--- src/rtl/sa_div_pkg.sv ---
// sa_div_pkg: shared FSM state encoding and default operand width for the divider scheduler
package sa_div_pkg;
    localparam int DEF_WIDTH = 8;
    typedef enum logic [1:0] {IDLE, RUN, DONE} state_t;
endpackage

--- src/rtl/sa_div_scheduler_if.sv ---
// sa_div_scheduler_if: two-requester divide request bus plus single result channel
//   req_valid/req_ready : per-requester handshake, bit i = requester i
//   req_dividend/divisor: signed operands, requester i in [i*WIDTH +: WIDTH]
//   res_*               : result channel, valid/ready handshake
interface sa_div_scheduler_if import sa_div_pkg::*; #(parameter int WIDTH = DEF_WIDTH);
    logic [1:0]         req_valid;
    logic [1:0]         req_ready;
    logic [2*WIDTH-1:0] req_dividend;
    logic [2*WIDTH-1:0] req_divisor;
    logic               res_valid;
    logic               res_ready;
    logic               res_id;
    logic [WIDTH-1:0]   res_quotient;
    logic [WIDTH-1:0]   res_remainder;
    logic               res_dbz;
    logic               res_ovf;
    modport master (
        output req_valid, req_dividend, req_divisor, res_ready,
        input  req_ready, res_valid, res_id, res_quotient, res_remainder, res_dbz, res_ovf
    );
    modport slave (
        input  req_valid, req_dividend, req_divisor, res_ready,
        output req_ready, res_valid, res_id, res_quotient, res_remainder, res_dbz, res_ovf
    );
endinterface

--- src/rtl/sa_div_core.sv ---
// sa_div_core: iterative unsigned restoring divider, one quotient bit per cycle
//   clk, rst           : clock, asynchronous active-high reset
//   i_load             : latch operands and perform the first step
//   i_start            : keep stepping until o_done
//   i_dividend/divisor : unsigned magnitudes
//   o_done             : all WIDTH steps complete, outputs valid
//   o_quotient/remainder: unsigned results
module sa_div_core import sa_div_pkg::*; #(
    parameter int WIDTH = DEF_WIDTH,
    parameter int CNT_W = $clog2(WIDTH + 1)
) (
    input  logic             clk,
    input  logic             rst,
    input  logic             i_load,
    input  logic             i_start,
    input  logic [WIDTH-1:0] i_dividend,
    input  logic [WIDTH-1:0] i_divisor,
    output logic             o_done,
    output logic [WIDTH-1:0] o_quotient,
    output logic [WIDTH-1:0] o_remainder
);
    logic [WIDTH-1:0] r_rem, r_quo, r_div;
    logic [CNT_W-1:0] r_cnt;
    // One restoring step: shift the next dividend bit into the partial remainder and subtract if it fits.
    function automatic logic [2*WIDTH-1:0] step(input logic [WIDTH-1:0] rem, input logic [WIDTH-1:0] quo, input logic [WIDTH-1:0] d);
        logic [WIDTH:0] sh;
        logic [WIDTH:0] diff;
        sh   = {rem, quo[WIDTH-1]};
        diff = sh - {1'b0, d};
        return diff[WIDTH] ? {sh[WIDTH-1:0], quo[WIDTH-2:0], 1'b0} : {diff[WIDTH-1:0], quo[WIDTH-2:0], 1'b1};
    endfunction
    // The load cycle already performs step 1, so WIDTH steps finish WIDTH-1 cycles after load.
    always_ff @(posedge clk or posedge rst) begin
        if (rst) begin
            r_rem <= '0;
            r_quo <= '0;
            r_div <= '0;
            r_cnt <= '0;
        end else if (i_load) begin
            {r_rem, r_quo} <= step('0, i_dividend, i_divisor);
            r_div          <= i_divisor;
            r_cnt          <= CNT_W'(1);
        end else if (i_start && !o_done) begin
            {r_rem, r_quo} <= step(r_rem, r_quo, r_div);
            r_cnt          <= r_cnt + CNT_W'(1);
        end
    end
    assign o_done      = r_cnt == CNT_W'(WIDTH);
    assign o_quotient  = r_quo;
    assign o_remainder = r_rem;
endmodule

--- src/rtl/sa_div_scheduler.sv ---
// sa_div_scheduler: round-robin arbiter for two requesters sharing one signed iterative divider
//   clk, rst : clock, asynchronous active-high reset
//   io_bus   : slave side of sa_div_scheduler_if (request handshake, operands, result channel)
module sa_div_scheduler import sa_div_pkg::*; #(
    parameter int WIDTH = DEF_WIDTH,
    parameter int CNT_W = $clog2(WIDTH + 1)
) (
    input  logic                 clk,
    input  logic                 rst,
    sa_div_scheduler_if.slave    io_bus
);
    localparam logic [WIDTH-1:0] MIN_NEG = {1'b1, {(WIDTH-1){1'b0}}};
    state_t           r_state;
    logic             r_rr, r_neg_q, r_neg_r, r_ovf_pend;
    logic             r_res_valid, r_res_id, r_res_dbz, r_res_ovf;
    logic [WIDTH-1:0] r_res_q, r_res_r;
    logic             w_gnt, w_xfer, w_load, w_core_done;
    logic [WIDTH-1:0] w_a, w_b, w_a_mag, w_b_mag, w_cq, w_cr;
    assign w_gnt   = &io_bus.req_valid ? r_rr : io_bus.req_valid[1];
    // Gated with rst so nothing is offered while reset is held.
    assign io_bus.req_ready = (r_state == IDLE && !rst) ? (io_bus.req_valid & (w_gnt ? 2'b10 : 2'b01)) : 2'b00;
    assign w_xfer  = |(io_bus.req_valid & io_bus.req_ready);
    assign w_a     = w_gnt ? io_bus.req_dividend[WIDTH +: WIDTH] : io_bus.req_dividend[0 +: WIDTH];
    assign w_b     = w_gnt ? io_bus.req_divisor[WIDTH +: WIDTH] : io_bus.req_divisor[0 +: WIDTH];
    // Magnitude of the most-negative value wraps to itself, which is its correct unsigned magnitude.
    assign w_a_mag = w_a[WIDTH-1] ? -w_a : w_a;
    assign w_b_mag = w_b[WIDTH-1] ? -w_b : w_b;
    assign w_load  = w_xfer && w_b != '0;
    sa_div_core #(.WIDTH(WIDTH), .CNT_W(CNT_W)) u_core (
        .clk         (clk),
        .rst         (rst),
        .i_load      (w_load),
        .i_start     (r_state == RUN),
        .i_dividend  (w_a_mag),
        .i_divisor   (w_b_mag),
        .o_done      (w_core_done),
        .o_quotient  (w_cq),
        .o_remainder (w_cr)
    );
    always_ff @(posedge clk or posedge rst) begin
        if (rst) begin
            r_state     <= IDLE;
            r_rr        <= 1'b0;
            r_neg_q     <= 1'b0;
            r_neg_r     <= 1'b0;
            r_ovf_pend  <= 1'b0;
            r_res_valid <= 1'b0;
            r_res_id    <= 1'b0;
            r_res_q     <= '0;
            r_res_r     <= '0;
            r_res_dbz   <= 1'b0;
            r_res_ovf   <= 1'b0;
        end else begin
            case (r_state)
                IDLE: if (w_xfer) begin
                    r_rr       <= ~w_gnt;
                    r_res_id   <= w_gnt;
                    r_neg_q    <= w_a[WIDTH-1] ^ w_b[WIDTH-1];
                    r_neg_r    <= w_a[WIDTH-1];
                    r_ovf_pend <= w_a == MIN_NEG && w_b == '1;
                    if (w_b == '0) begin
                        r_state     <= DONE;
                        r_res_valid <= 1'b1;
                        r_res_q     <= '1;
                        r_res_r     <= w_a;
                        r_res_dbz   <= 1'b1;
                        r_res_ovf   <= 1'b0;
                    end else begin
                        r_state <= RUN;
                    end
                end
                // MIN/-1 yields unsigned 2^(WIDTH-1) with equal signs, i.e. the wrapped most-negative value.
                RUN: if (w_core_done) begin
                    r_state     <= DONE;
                    r_res_valid <= 1'b1;
                    r_res_q     <= r_neg_q ? -w_cq : w_cq;
                    r_res_r     <= r_neg_r ? -w_cr : w_cr;
                    r_res_dbz   <= 1'b0;
                    r_res_ovf   <= r_ovf_pend;
                end
                DONE: if (io_bus.res_ready) begin
                    r_state     <= IDLE;
                    r_res_valid <= 1'b0;
                end
                default: r_state <= IDLE;
            endcase
        end
    end
    assign io_bus.res_valid     = r_res_valid;
    assign io_bus.res_id        = r_res_id;
    assign io_bus.res_quotient  = r_res_q;
    assign io_bus.res_remainder = r_res_r;
    assign io_bus.res_dbz       = r_res_dbz;
    assign io_bus.res_ovf       = r_res_ovf;
endmodule

--- src/flat_wrapper.sv ---
// flat-port wrapper written by rule: the top's interface ports become plain ports
module sa_div_scheduler_flat import sa_div_pkg::*;
#(
    parameter int WIDTH = DEF_WIDTH,
    parameter int CNT_W = $clog2(WIDTH + 1)
)
  (clk, rst, io_bus_req_valid, io_bus_req_dividend, io_bus_req_divisor, io_bus_res_ready, io_bus_req_ready, io_bus_res_valid, io_bus_res_id, io_bus_res_quotient, io_bus_res_remainder, io_bus_res_dbz, io_bus_res_ovf);
  sa_div_scheduler_if #(.WIDTH(WIDTH)) io_bus_i ();
  input  logic clk;
  input  logic rst;
  input wire logic [$bits(io_bus_i.req_valid)-1:0] io_bus_req_valid;
  input wire logic [$bits(io_bus_i.req_dividend)-1:0] io_bus_req_dividend;
  input wire logic [$bits(io_bus_i.req_divisor)-1:0] io_bus_req_divisor;
  input wire logic [$bits(io_bus_i.res_ready)-1:0] io_bus_res_ready;
  output wire logic [$bits(io_bus_i.req_ready)-1:0] io_bus_req_ready;
  output wire logic [$bits(io_bus_i.res_valid)-1:0] io_bus_res_valid;
  output wire logic [$bits(io_bus_i.res_id)-1:0] io_bus_res_id;
  output wire logic [$bits(io_bus_i.res_quotient)-1:0] io_bus_res_quotient;
  output wire logic [$bits(io_bus_i.res_remainder)-1:0] io_bus_res_remainder;
  output wire logic [$bits(io_bus_i.res_dbz)-1:0] io_bus_res_dbz;
  output wire logic [$bits(io_bus_i.res_ovf)-1:0] io_bus_res_ovf;
  assign io_bus_i.req_valid = io_bus_req_valid;
  assign io_bus_i.req_dividend = io_bus_req_dividend;
  assign io_bus_i.req_divisor = io_bus_req_divisor;
  assign io_bus_i.res_ready = io_bus_res_ready;
  assign io_bus_req_ready = io_bus_i.req_ready;
  assign io_bus_res_valid = io_bus_i.res_valid;
  assign io_bus_res_id = io_bus_i.res_id;
  assign io_bus_res_quotient = io_bus_i.res_quotient;
  assign io_bus_res_remainder = io_bus_i.res_remainder;
  assign io_bus_res_dbz = io_bus_i.res_dbz;
  assign io_bus_res_ovf = io_bus_i.res_ovf;
  sa_div_scheduler #(.WIDTH(WIDTH), .CNT_W(CNT_W)) u_core (.clk(clk), .rst(rst), .io_bus(io_bus_i));
endmodule
--- config.mk ---
export PLATFORM = ihp-sg13g2
export DESIGN_NAME = sa_div_scheduler_flat
export DESIGN_NICKNAME = d
export VERILOG_FILES = /design/src/rtl/sa_div_pkg.sv /design/src/rtl/sa_div_scheduler_if.sv /design/src/rtl/sa_div_core.sv /design/src/rtl/sa_div_scheduler.sv /design/src/flat_wrapper.sv
export SDC_FILE = /design/constraint.sdc
export NUM_CORES = 1
export LEC_CHECK = 0
export BUFFER_PORTS_ARGS = -buffer_cell sg13g2_buf_2
export CAP_MARGIN = 15
export CORE_ASPECT_RATIO = 0.9
export CORE_MARGIN = 20
export CORE_UTILIZATION = 35
export DETAILED_ROUTE_END_ITERATION = 8
export GPL_TIMING_DRIVEN = 1
export SLEW_MARGIN = 30
export SYNTH_ARGS = -nofsm -noshare
export SYNTH_HDL_FRONTEND = slang
export SYNTH_SLANG_ARGS = --single-unit
--- constraint.sdc ---
create_clock -name clk -period 2.5 [get_ports clk]
set_input_delay 0.125 -clock clk [delete_from_list [all_inputs] [get_ports clk]]
set_output_delay 0.125 -clock clk [all_outputs]
set_load 0.05 [all_outputs]
==> summary.md, run 1 <==
| Metric | Value |
|---|---|
| CTS root buffer | `buf_8` |
| Critical path class | `reg -> reg` |
| Core area | `0.0180 mm^2` |
| TritonRoute pass-1 iters | `4` |
| # setup viols final | `0` |
| Initial Util | `36.7%` |
| Vias per Instance | `6.24` |
| Buffers on Ports | `58` |
| Worst min path class | `in -> reg` |
| Status | `finished, final reports clean` |
| Post-CTS Hold Buffers | `0` |
| Largest cells by area after synthesis | `dfrbpq_1, mux2_1, o21ai_1, nand2_1, xnor2_1` |
| Largest net degree at the start of global routing | `9` |
| Critical Path RT | `2.56 ns` |
| Tot Pwr | `4300 uW` |
| Final Critical Period | `2.02 ns` |
| Clock skew | `0.00521 ns` |
| Final setup margin | `0.484 ns` |
| First-pass GRT wire length | `20.7 mm` |
| Final non-filler cell total | `510` |
| Total Wirelength | `13.1 mm` |
| Clk buf depth | `2` |
| Hold Vio Cnt, Final | `0` |
| Main flop type after synthesis | `dfrbpq_1` |
| VDD IR max | `4080 uV` |
| Most common cell in the synthesized netlist | `dfrbpq_1` |
| Mapped Nets | `477` |
| Tapcells | `0` |
| Warnings, synthesis | `1` |
| Pwr Density | `590 mW/mm^2` |
| Crit start category | `flip-flop` |
| Setup bufs post-CTS | `0` |
| Avg Cell Area, Syn | `15.0 um^2` |
| Fmax | `496 MHz` |
| Yosys cell types | `36` |
| Register area share after synthesis | `40.0%` |
| Die area | `0.0315 mm^2` |
| Share of cells above drive strength 1 | `15.1%` |
| Die H | `170 um` |
| Slew Limit Headroom | `82.0%` |
| Detailed-route via count | `3180` |
| Worst EP arrival | `2.07 ns` |
| TritonCTS Sinks | `54` |
| Total CTS buffers | `9` |
| Htree depth | `3` |
| Remaining Overflow, GRT | `0` |
| CP max FO | `8` |
| Max-cap viol count | `0` |
| Register bit total from synthesis | `54` |
| Setup crit end kind | `flip-flop` |
| # placed instances | `499` |
| Post-synthesis cell count | `440` |
| Post-cts repair resize count | `0` |
| Leak | `0.701 uW` |
| Worst-Skew Late Latency | `0.18 ns` |
| CTS tree | `built` |
| Wire per inst | `25.8 um` |
| Diode count | `0` |
| Synth top area share | `40.0%` |
| Period utilization | `80.6%` |
| Gr usage total | `5.72%` |
| DRT iter0 DRCs | `109` |
| Synthesized area | `0.00661 mm^2` |
| DP HPWL | `10.8 mm` |
| Leading area contributor after synthesis | `dfrbpq_1` |
| I/O pin total | `59` |
| Antenna violations before repair | `0` |
| Antenna Nets Post-Route | `0` |
| Worst-Margin Slew | `0.452 ns` |
| List of most frequent post-synthesis cells | `dfrbpq_1, nand2_1, o21ai_1` |
| # rows | `33` |
| Clock-pin slew on the worst setup and hold paths | `0.03 ns` |
| Die W | `185 um` |
| Nets | `547` |
| P&R area growth vs syn | `10.2%` |
| GPL Wtd Cong | `0.582` |
| Pre-CTS WS | `0.505 ns` |
| TNS Setup | `0 ns` |
| Max-fanout violation count | `0` |
| RSZ-0062 raised after global routing | `no` |
| DR DRC count | `0` |
| Number of global-route vias before repair | `3329` |
| Fin. max-slew vios | `0` |
==> registers in the layout, summed over array words and instances (netlist names) <==
name,count
u_core.r_state,2
u_core.io_bus.res_dbz,1
u_core.u_core.r_div,8
u_core.io_bus.res_remainder,8
u_core.io_bus.res_quotient,8
u_core.r_neg_q,1
u_core.io_bus.res_valid,1
u_core.u_core.o_quotient,8
u_core.r_ovf_pend,1
u_core.r_neg_r,1
u_core.io_bus.res_id,1
u_core.io_bus.res_ovf,1
u_core.r_rr,1
u_core.u_core.o_remainder,8
u_core.u_core.r_cnt,4
==> per-stage QoR <==
stage               util, %  hold WS, ns  instance area (um^2)
floorplan                 -        0.206                  6610
global placement       39.2        0.288                  7070
detailed placement     39.2        0.288                  7070
CTS                    40.5       0.0923                  7290
global route           40.5        0.109                  7290
finish                 40.5        0.105                  7290
==> worst paths after layout <==
path	start	to	slack, ns	cells past startpoint
max in group asynchronous	rst	u_core.io_bus.res_quotient[7]	1.48	5
worst min register to register	u_core.io_bus.res_dbz	u_core.io_bus.res_dbz	0.29	2
worst min-delay path	io_bus_res_ready	u_core.r_state[1]	0.11	2
worst max register to register	u_core.r_rr	u_core.io_bus.res_remainder[0]	0.48	9
worst max-delay path	u_core.r_rr	u_core.io_bus.res_remainder[0]	0.48	9
min in group asynchronous	rst	u_core.r_rr	0.32	2
==> logic make-up after synthesis <==
logic type | share of synthesized area [%]
AOI/OAI and AO/OA | 12.9
buffers and inverters | 6.45
xor gates and xnor gates | 7.90
DFF | 40.0
muxes | 8.23
and+or+nand+nor | 24.6
==> cells in the final DEF (no fill, tap or decap), types with 6 or more instances in the layout <==
| cell type | instances |
|---|---|
| a21o_1 | 6 |
| a21oi_1 | 23 |
| a22oi_1 | 11 |
| and2_1 | 8 |
| buf_1 | 29 |
| buf_2 | 59 |
| buf_8 | 9 |
| dfrbpq_1 | 54 |
| inv_1 | 24 |
| mux2_1 | 30 |
| nand2_1 | 52 |
| nand2b_1 | 9 |
| nand3_1 | 22 |
| nand3b_1 | 8 |
| nand4_1 | 13 |
| nor2_1 | 22 |
| nor2b_1 | 9 |
| nor3_1 | 14 |
| o21ai_1 | 46 |
| xnor2_1 | 23 |
| xor2_1 | 13 |
==> cell type report <==
| class | instances | area (um^2) |
|---|---|---|
| inverter | 24 | 134 |
| sequential | 54 | 2650 |
| clock buffer | 9 | 212 |
| multi-input combinational | 333 | 3540 |
| clock inverter | 2 | 10.9 |
| timing repair buffer | 88 | 746 |
| fill | 1154 | 10700 |
==> power by group <==
group	internal [uW]	total, uW	switching [uW]
Combinational	793	1910	1120
Sequential	1690	1910	225
Clock	268	479	210
Total	2750	4300	1560
==> per-layer routing <==
metal   wire length [um]  global-route usage, %  part of all wire, %
Metal5                 0                      0                    0
Metal3              6590                   10.4                   50
Metal4                71                      0                 0.54
Metal2              6490                   12.7                   49
==> worst max-delay path, cell delays in order, from the launching register on <==
cell      delay [ns]
dfrbpq_1        0.20
nand2b_1        0.21
nand3_1         0.11
nand4_1         0.35
nor3_2          0.19
and4_1          0.21
o21ai_1         0.08
or2_1           0.17
buf_1           0.20
mux2_1          0.17
(Power assumes the default switching activity.)
==> inputs of run 2 (changes only) <==
--- a/config.mk
+++ b/config.mk
@@ -5,6 +5,7 @@
 export SDC_FILE = /design/constraint.sdc
 export NUM_CORES = 1
 export LEC_CHECK = 0
+export ABC_AREA = 1
 export BUFFER_PORTS_ARGS = -buffer_cell sg13g2_buf_2
 export CAP_MARGIN = 15
 export CORE_ASPECT_RATIO = 0.9
==> constraint.sdc (replaced) <==
create_clock -name clk -period 1.8 [get_ports clk]
set_input_delay 0.09 -clock clk [delete_from_list [all_inputs] [get_ports clk]]
set_output_delay 0.09 -clock clk [all_outputs]
set_load 0.05 [all_outputs]
==> summary.md, run 2 <==
| Metric | Value |
|---|---|
| Post-synthesis cell count | `438` |
| Fmax | `570 MHz` |
| DP Area | `0.00687 mm^2` |
| Mapped Nets | `475` |
| Reg power frac | `41.3%` |
| Gr usage total | `5.91%` |
| Worst-Skew Late Latency | `0.18 ns` |
| Internal Power | `4000 uW` |
| Clock share of power | `10.4%` |
| Share of cells above drive strength 1 | `20.0%` |
| VDD IR max | `21800 uV` |
| Leading area contributor after synthesis | `dfrbpq_1` |
| Worst min path class | `in -> reg` |
| Register bit total from synthesis | `54` |
| Largest net degree at the start of global routing | `9` |
| Yosys cell types | `31` |
| Die W | `179 um` |
| Total CTS buffers | `9` |
| Sw Share | `37.3%` |
| NetSw | `2380 uW` |
| Clock-pin slew on the worst setup and hold paths | `0.03 ns` |
| Final Critical Period | `1.76 ns` |
| Worst Reg-to-Reg Cells | `13` |
| First-pass GRT wire length | `19.8 mm` |
| Max-fanout violation count | `0` |
| Main flop type after synthesis | `dfrbpq_1` |
| Setup crit end kind | `flip-flop` |
| DRT iter0 DRCs | `113` |
| Most common cell after layout, fill and taps aside | `nand2_1` |
| Critical path class | `reg -> reg` |
| Remaining Overflow, GRT | `0` |
| Htree depth | `3` |
| Synth top area share | `43.3%` |
| Wire per inst | `23.2 um` |
| DP HPWL | `10.7 mm` |
| Avg Cell Area, Syn | `14.0 um^2` |
| List of most frequent post-synthesis cells | `nand2_1, o21ai_1, dfrbpq_1` |
| Hold depth | `3` |
| Vias per Instance | `5.69` |
| Nets | `596` |
| CP max FO | `7` |
| Die area | `0.0297 mm^2` |
| Period utilization | `97.5%` |
| P&R area growth vs syn | `19.9%` |
| Detailed-route via count | `3181` |
| WHS Endpoint | `u_core.io_bus.res_id` |
| Comb power frac | `48.4%` |
| Status | `finished, final reports clean` |
| Pwr Density | `870 mW/mm^2` |
| Antenna violations before repair | `0` |
| Warnings, synthesis | `1` |
| Leak | `0.624 uW` |
| RR Endpoint | `u_core.u_core.o_remainder[0]` |
| Initial Util | `36.4%` |
| R2r setup slk | `0.04 ns` |
| TNS Setup | `0 ns` |
| Buffers on Ports | `58` |
| Total Wirelength | `13.0 mm` |
| CTS tree | `built` |
| Register area share after synthesis | `43.3%` |
| Fin. max-slew vios | `0` |
| Core area | `0.0168 mm^2` |
| Clk buf depth | `2` |
| Number of global-route vias before repair | `3198` |
| Crit start category | `flip-flop` |
| Slew Limit Headroom | `90.9%` |
| Fillers | `1065` |
| CTS root buffer | `buf_8` |
| GPL Wtd Cong | `0.569` |
| Largest cells by area after synthesis | `dfrbpq_1, nand2_1, o21ai_1, xnor2_1, a21oi_1` |
| Antenna Nets Post-Route | `0` |
| TritonCTS Sinks | `54` |
| Commonest cells after routing, fill and taps aside | `nand2_1, buf_2, o21ai_1` |
| DR DRC count | `0` |
| Tapcells | `0` |
| Post-route cell area | `0.00733 mm^2` |
| Diode count | `0` |
| Most common cell in the synthesized netlist | `nand2_1` |
| Worst-Margin Slew | `0.229 ns` |
| HP Start | `rst` |
| Synthesized area | `0.00611 mm^2` |
| Hold Vio Cnt, Final | `0` |
| # setup viols final | `0` |
| Worst EP arrival | `1.81 ns` |
| # rows | `32` |
| Critical Path RT | `1.85 ns` |
| Clock skew | `0.00350 ns` |
| RSZ-0062 raised after global routing | `yes` |
| Die H | `165 um` |
| FF-to-FF Start | `u_core.r_rr` |
| TritonRoute pass-1 iters | `4` |
| Max-cap viol count | `0` |
| I/O pin total | `59` |
==> run 2: final cells by class <==
class | count | area [um^2] | share of cell area [%]
Timing Repair Buffer | 129 | 1150 | 15.6
Inverter | 53 | 307 | 4.18
Clock inverter | 2 | 10.9 | 0.148
Multi-Input combinational cell | 312 | 3010 | 41.1
Sequential cell | 54 | 2650 | 36.1
Clock buffer | 9 | 212 | 2.90
==> run 2: logic make-up after synthesis <==
group / Yosys count / synth area share (%)
and+or+nand+nor: 167 / 22.2
AOI/OAI and AO/OA: 109 / 16.8
buffers and inverters: 72 / 8.58
DFF: 54 / 43.3
xor gates and xnor gates: 26 / 6.17
muxes: 10 / 2.97
==> run 2: stage by stage <==
step	power, uW	worst slack [ns]	utilization (%)	hold slack (ns)	cells
after detailed placement	5470	-0.00295	40.9	0.285	534
final	6380	0.0445	43.7	0.137	559
after CTS	6140	0.0183	42.3	0.125	545
after floorplan	4700	0.0917	-	0.249	438
after global routing	6810	-0.0745	43.7	0.125	559
after global placement	5400	0.0631	40.9	0.282	534
==> run 2: worst max path at each step <==
stage	from	endpoint	slack, ns	depth (start not counted)
finish	u_core.r_rr	u_core.u_core.o_remainder[0]	0.04	13
global route	u_core.r_rr	u_core.u_core.o_quotient[0]	-0.07	15
CTS	u_core.r_rr	u_core.io_bus.res_dbz	0.02	12
detailed placement	u_core.r_rr	u_core.u_core.o_quotient[0]	-0.003	15
global placement	io_bus_req_valid[0]	u_core.u_core.o_quotient[0]	0.06	17
floorplan	u_core.r_rr	u_core.u_core.r_div[5]	0.09	13
==> run 2: repair_timing <==
item                       in CTS  in global routing
setup endpoints to repair       2                 44
gates cloned                    0                  0
resized for setup               1                 32
setup buffers                   0                 14
hold buffers                    0                  0
pin swaps                       0                  8
==> run 2: power groups by stage <==
stage,Sequential [uW],Combinational [uW],Clock (uW)
after floorplan,2860,1850,0
after detailed placement,2640,2830,0
final,2630,3090,661
after global placement,2630,2770,0
after global routing,2680,3410,723
after CTS,2630,2830,679
==> run 2: per-layer routing <==
| layer | global-route usage, % | vias to the layer above | routed length (um) |
|---|---|---|---|
| Metal1 | - | 1718 | - |
| Metal2 | 13.7 | 1387 | 6280 |
| Metal3 | 10.3 | 76 | 6150 |
| Metal4 | 0 | 0 | 515 |
| Metal5 | 0 | - | 0 |
==> run 2: worst max-delay path, stage by stage (launching register included) <==
cell and delay [ns]:
dfrbpq_1 0.18, o21ai_1 0.07, buf_2 0.11, buf_1 0.09
o21ai_1 0.12, nand3_1 0.12, nand3b_1 0.18, nor3_2 0.13
a21o_2 0.16, nor2_2 0.08, nor2_2 0.14, buf_2 0.14
a21oi_1 0.04, a21oi_1 0.08
==> inputs of run 3 (changes only) <==
--- a/config.mk
+++ b/config.mk
@@ -13,6 +13,7 @@
 export CORE_UTILIZATION = 35
 export DETAILED_ROUTE_END_ITERATION = 8
 export GPL_TIMING_DRIVEN = 1
+export RECOVER_POWER = 25
 export SLEW_MARGIN = 30
 export SYNTH_ARGS = -nofsm -noshare
 export SYNTH_HDL_FRONTEND = slang
==> summary.md, run 3 (synthesis results as in run 2) <==
| Metric | Value |
|---|---|
| Pwr Density | `869 mW/mm^2` |
| Internal Power | `3970 uW` |
| Worst-Margin Slew | `0.229 ns` |
| Largest net degree at the start of global routing | `9` |
| CTS root buffer | `buf_8` |
| Status | `finished, final reports clean` |
| GPL Wtd Cong | `0.569` |
| Wire per inst | `23.1 um` |
| Clock skew | `0.00334 ns` |
| DR DRC count | `0` |
| Initial Util | `36.4%` |
| Die area | `0.0297 mm^2` |
| Clock-pin slew on the worst setup and hold paths | `0.03 ns` |
| Worst min path class | `in -> reg` |
| Antenna violations before repair | `0` |
| Reg power frac | `41.4%` |
| Comb power frac | `48.2%` |
| Fmax | `570 MHz` |
| Total CTS buffers | `9` |
| DRT iter0 DRCs | `124` |
| Gr usage total | `5.91%` |
| Most common cell after layout, fill and taps aside | `buf_1` |
| Post-CTS Hold Buffers | `0` |
| NetSw | `2370 uW` |
| Htree depth | `3` |
| P&R area growth vs syn | `19.5%` |
| Critical path class | `reg -> reg` |
| VDD IR max | `21600 uV` |
| Nets | `596` |
| RSZ-0062 raised after global routing | `yes` |
| Period utilization | `97.5%` |
| Hold_ws | `0.156 ns` |
| Number of global-route vias before repair | `3198` |
| Sw Share | `37.4%` |
| Worst Reg-to-Reg Cells | `13` |
| DP HPWL | `10.7 mm` |
| I/O pin total | `59` |
| Metal3 wire len | `6.13 mm` |
| Core area | `0.0168 mm^2` |
| Hold depth | `3` |
| Remaining Overflow, GRT | `0` |
| DR WL Metal4 | `535 um` |
| Antenna Nets Post-Route | `0` |
| Clk buf depth | `2` |
| Buffers on Ports | `58` |
| Metal2 WL | `6.25 mm` |
| Post-route cell area | `0.00730 mm^2` |
| TritonCTS Sinks | `54` |
| Vias per Instance | `5.66` |
| Total Wirelength | `12.9 mm` |
| Fin. max-slew vios | `0` |
| Die W | `179 um` |
| DP Area | `0.00687 mm^2` |
| # setup viols final | `0` |
| Critical Path RT | `1.85 ns` |
| Crit start category | `flip-flop` |
| Setup crit end kind | `flip-flop` |
| Commonest cells after routing, fill and taps aside | `buf_1, nand2_1, o21ai_1` |
| Leak | `0.624 uW` |
| # rows | `32` |
| CTS tree | `built` |
| Clock share of power | `10.4%` |
| First-pass GRT wire length | `19.8 mm` |
| Max Used Layer | `Metal4` |
| Worst EP arrival | `1.81 ns` |
| Hold Vio Cnt, Final | `0` |
| Final Critical Period | `1.75 ns` |
| Detailed-route via count | `3165` |
| CP max FO | `7` |
| Share of cells above drive strength 1 | `17.4%` |
| Slew Limit Headroom | `90.9%` |
| Die H | `165 um` |
| Worst-Skew Late Latency | `0.18 ns` |
| TritonRoute pass-1 iters | `4` |
| Tapcells | `0` |
| Diode count | `0` |
| Max-cap viol count | `0` |
| Max-fanout violation count | `0` |
==> run 3: cell types whose count changed in the layout (fill, tap and decap cells not counted) <==
cell / delta
buf_2: -15
buf_1: +15
==> run 3: stage by stage <==
step	total power (uW)	cells	util (%)	setup TNS, ns	setup WS (ns)
after floorplan	4700	438	-	0	0.0917
after global placement	5400	534	40.9	0	0.0631
after detailed placement	5470	534	40.9	-0.00295	-0.00295
after CTS	6140	545	42.3	0	0.0183
after global routing	6780	559	43.5	-0.706	-0.0745
final	6350	559	43.5	0	0.0458
==> run 3: what timing repair did <==
action / CTS / global route
setup buffers: 0 / 14
resized for setup: 1 / 32
gates cloned: 0 / 0
endpoints found under the setup margin: 2 / 44
pin swaps: 0 / 8
==> run 3: power by group through the flow <==
stage	registers, uW	logic [uW]	clock network [uW]
finish	2630	3060	660
global placement	2630	2770	0
CTS	2630	2830	679
floorplan	2860	1850	0
global route	2680	3380	723
detailed placement	2640	2830	0
==> run 3: final cells by class <==
cell class                      count  area [um^2]
Clock buffer                        9          212
Timing Repair Buffer              129         1120
Inverter                           53          307
Sequential cell                    54         2650
Multi-Input combinational cell    312         3010
Fill cell                        1073         9470
Clock inverter                      2         10.9
==> run 3: critical path, cell delays in order (launching register included) <==
cell	delay (ns)
dfrbpq_1	0.18
o21ai_1	0.07
buf_2	0.11
buf_1	0.09
o21ai_1	0.12
nand3_1	0.12
nand3b_1	0.18
nor3_2	0.13
a21o_2	0.16
nor2_2	0.08
nor2_2	0.14
buf_2	0.14
a21oi_1	0.04
a21oi_1	0.08
==> run 3: per-layer routing <==
layer / GRT usage (%) / up-vias
Metal1: - / 1718
Metal2: 13.7 / 1377
Metal3: 10.3 / 70
Metal4: 0 / 0
Metal5: 0 / -
==> run 3: worst paths after layout <==
| kind | from | endpoint | slack [ns] |
|---|---|---|---|
| setup / recovery | u_core.r_rr | u_core.u_core.o_remainder[0] | 0.05 |
| hold / removal | io_bus_res_ready | u_core.r_state[1] | 0.16 |
| setup reg to reg | u_core.r_rr | u_core.u_core.o_remainder[0] | 0.05 |
| hold reg to reg | u_core.io_bus.res_remainder[4] | u_core.io_bus.res_remainder[4] | 0.29 |
| max in group asynchronous | rst | u_core.u_core.o_remainder[5] | 0.98 |
| min in group asynchronous | rst | u_core.r_rr | 0.28 |
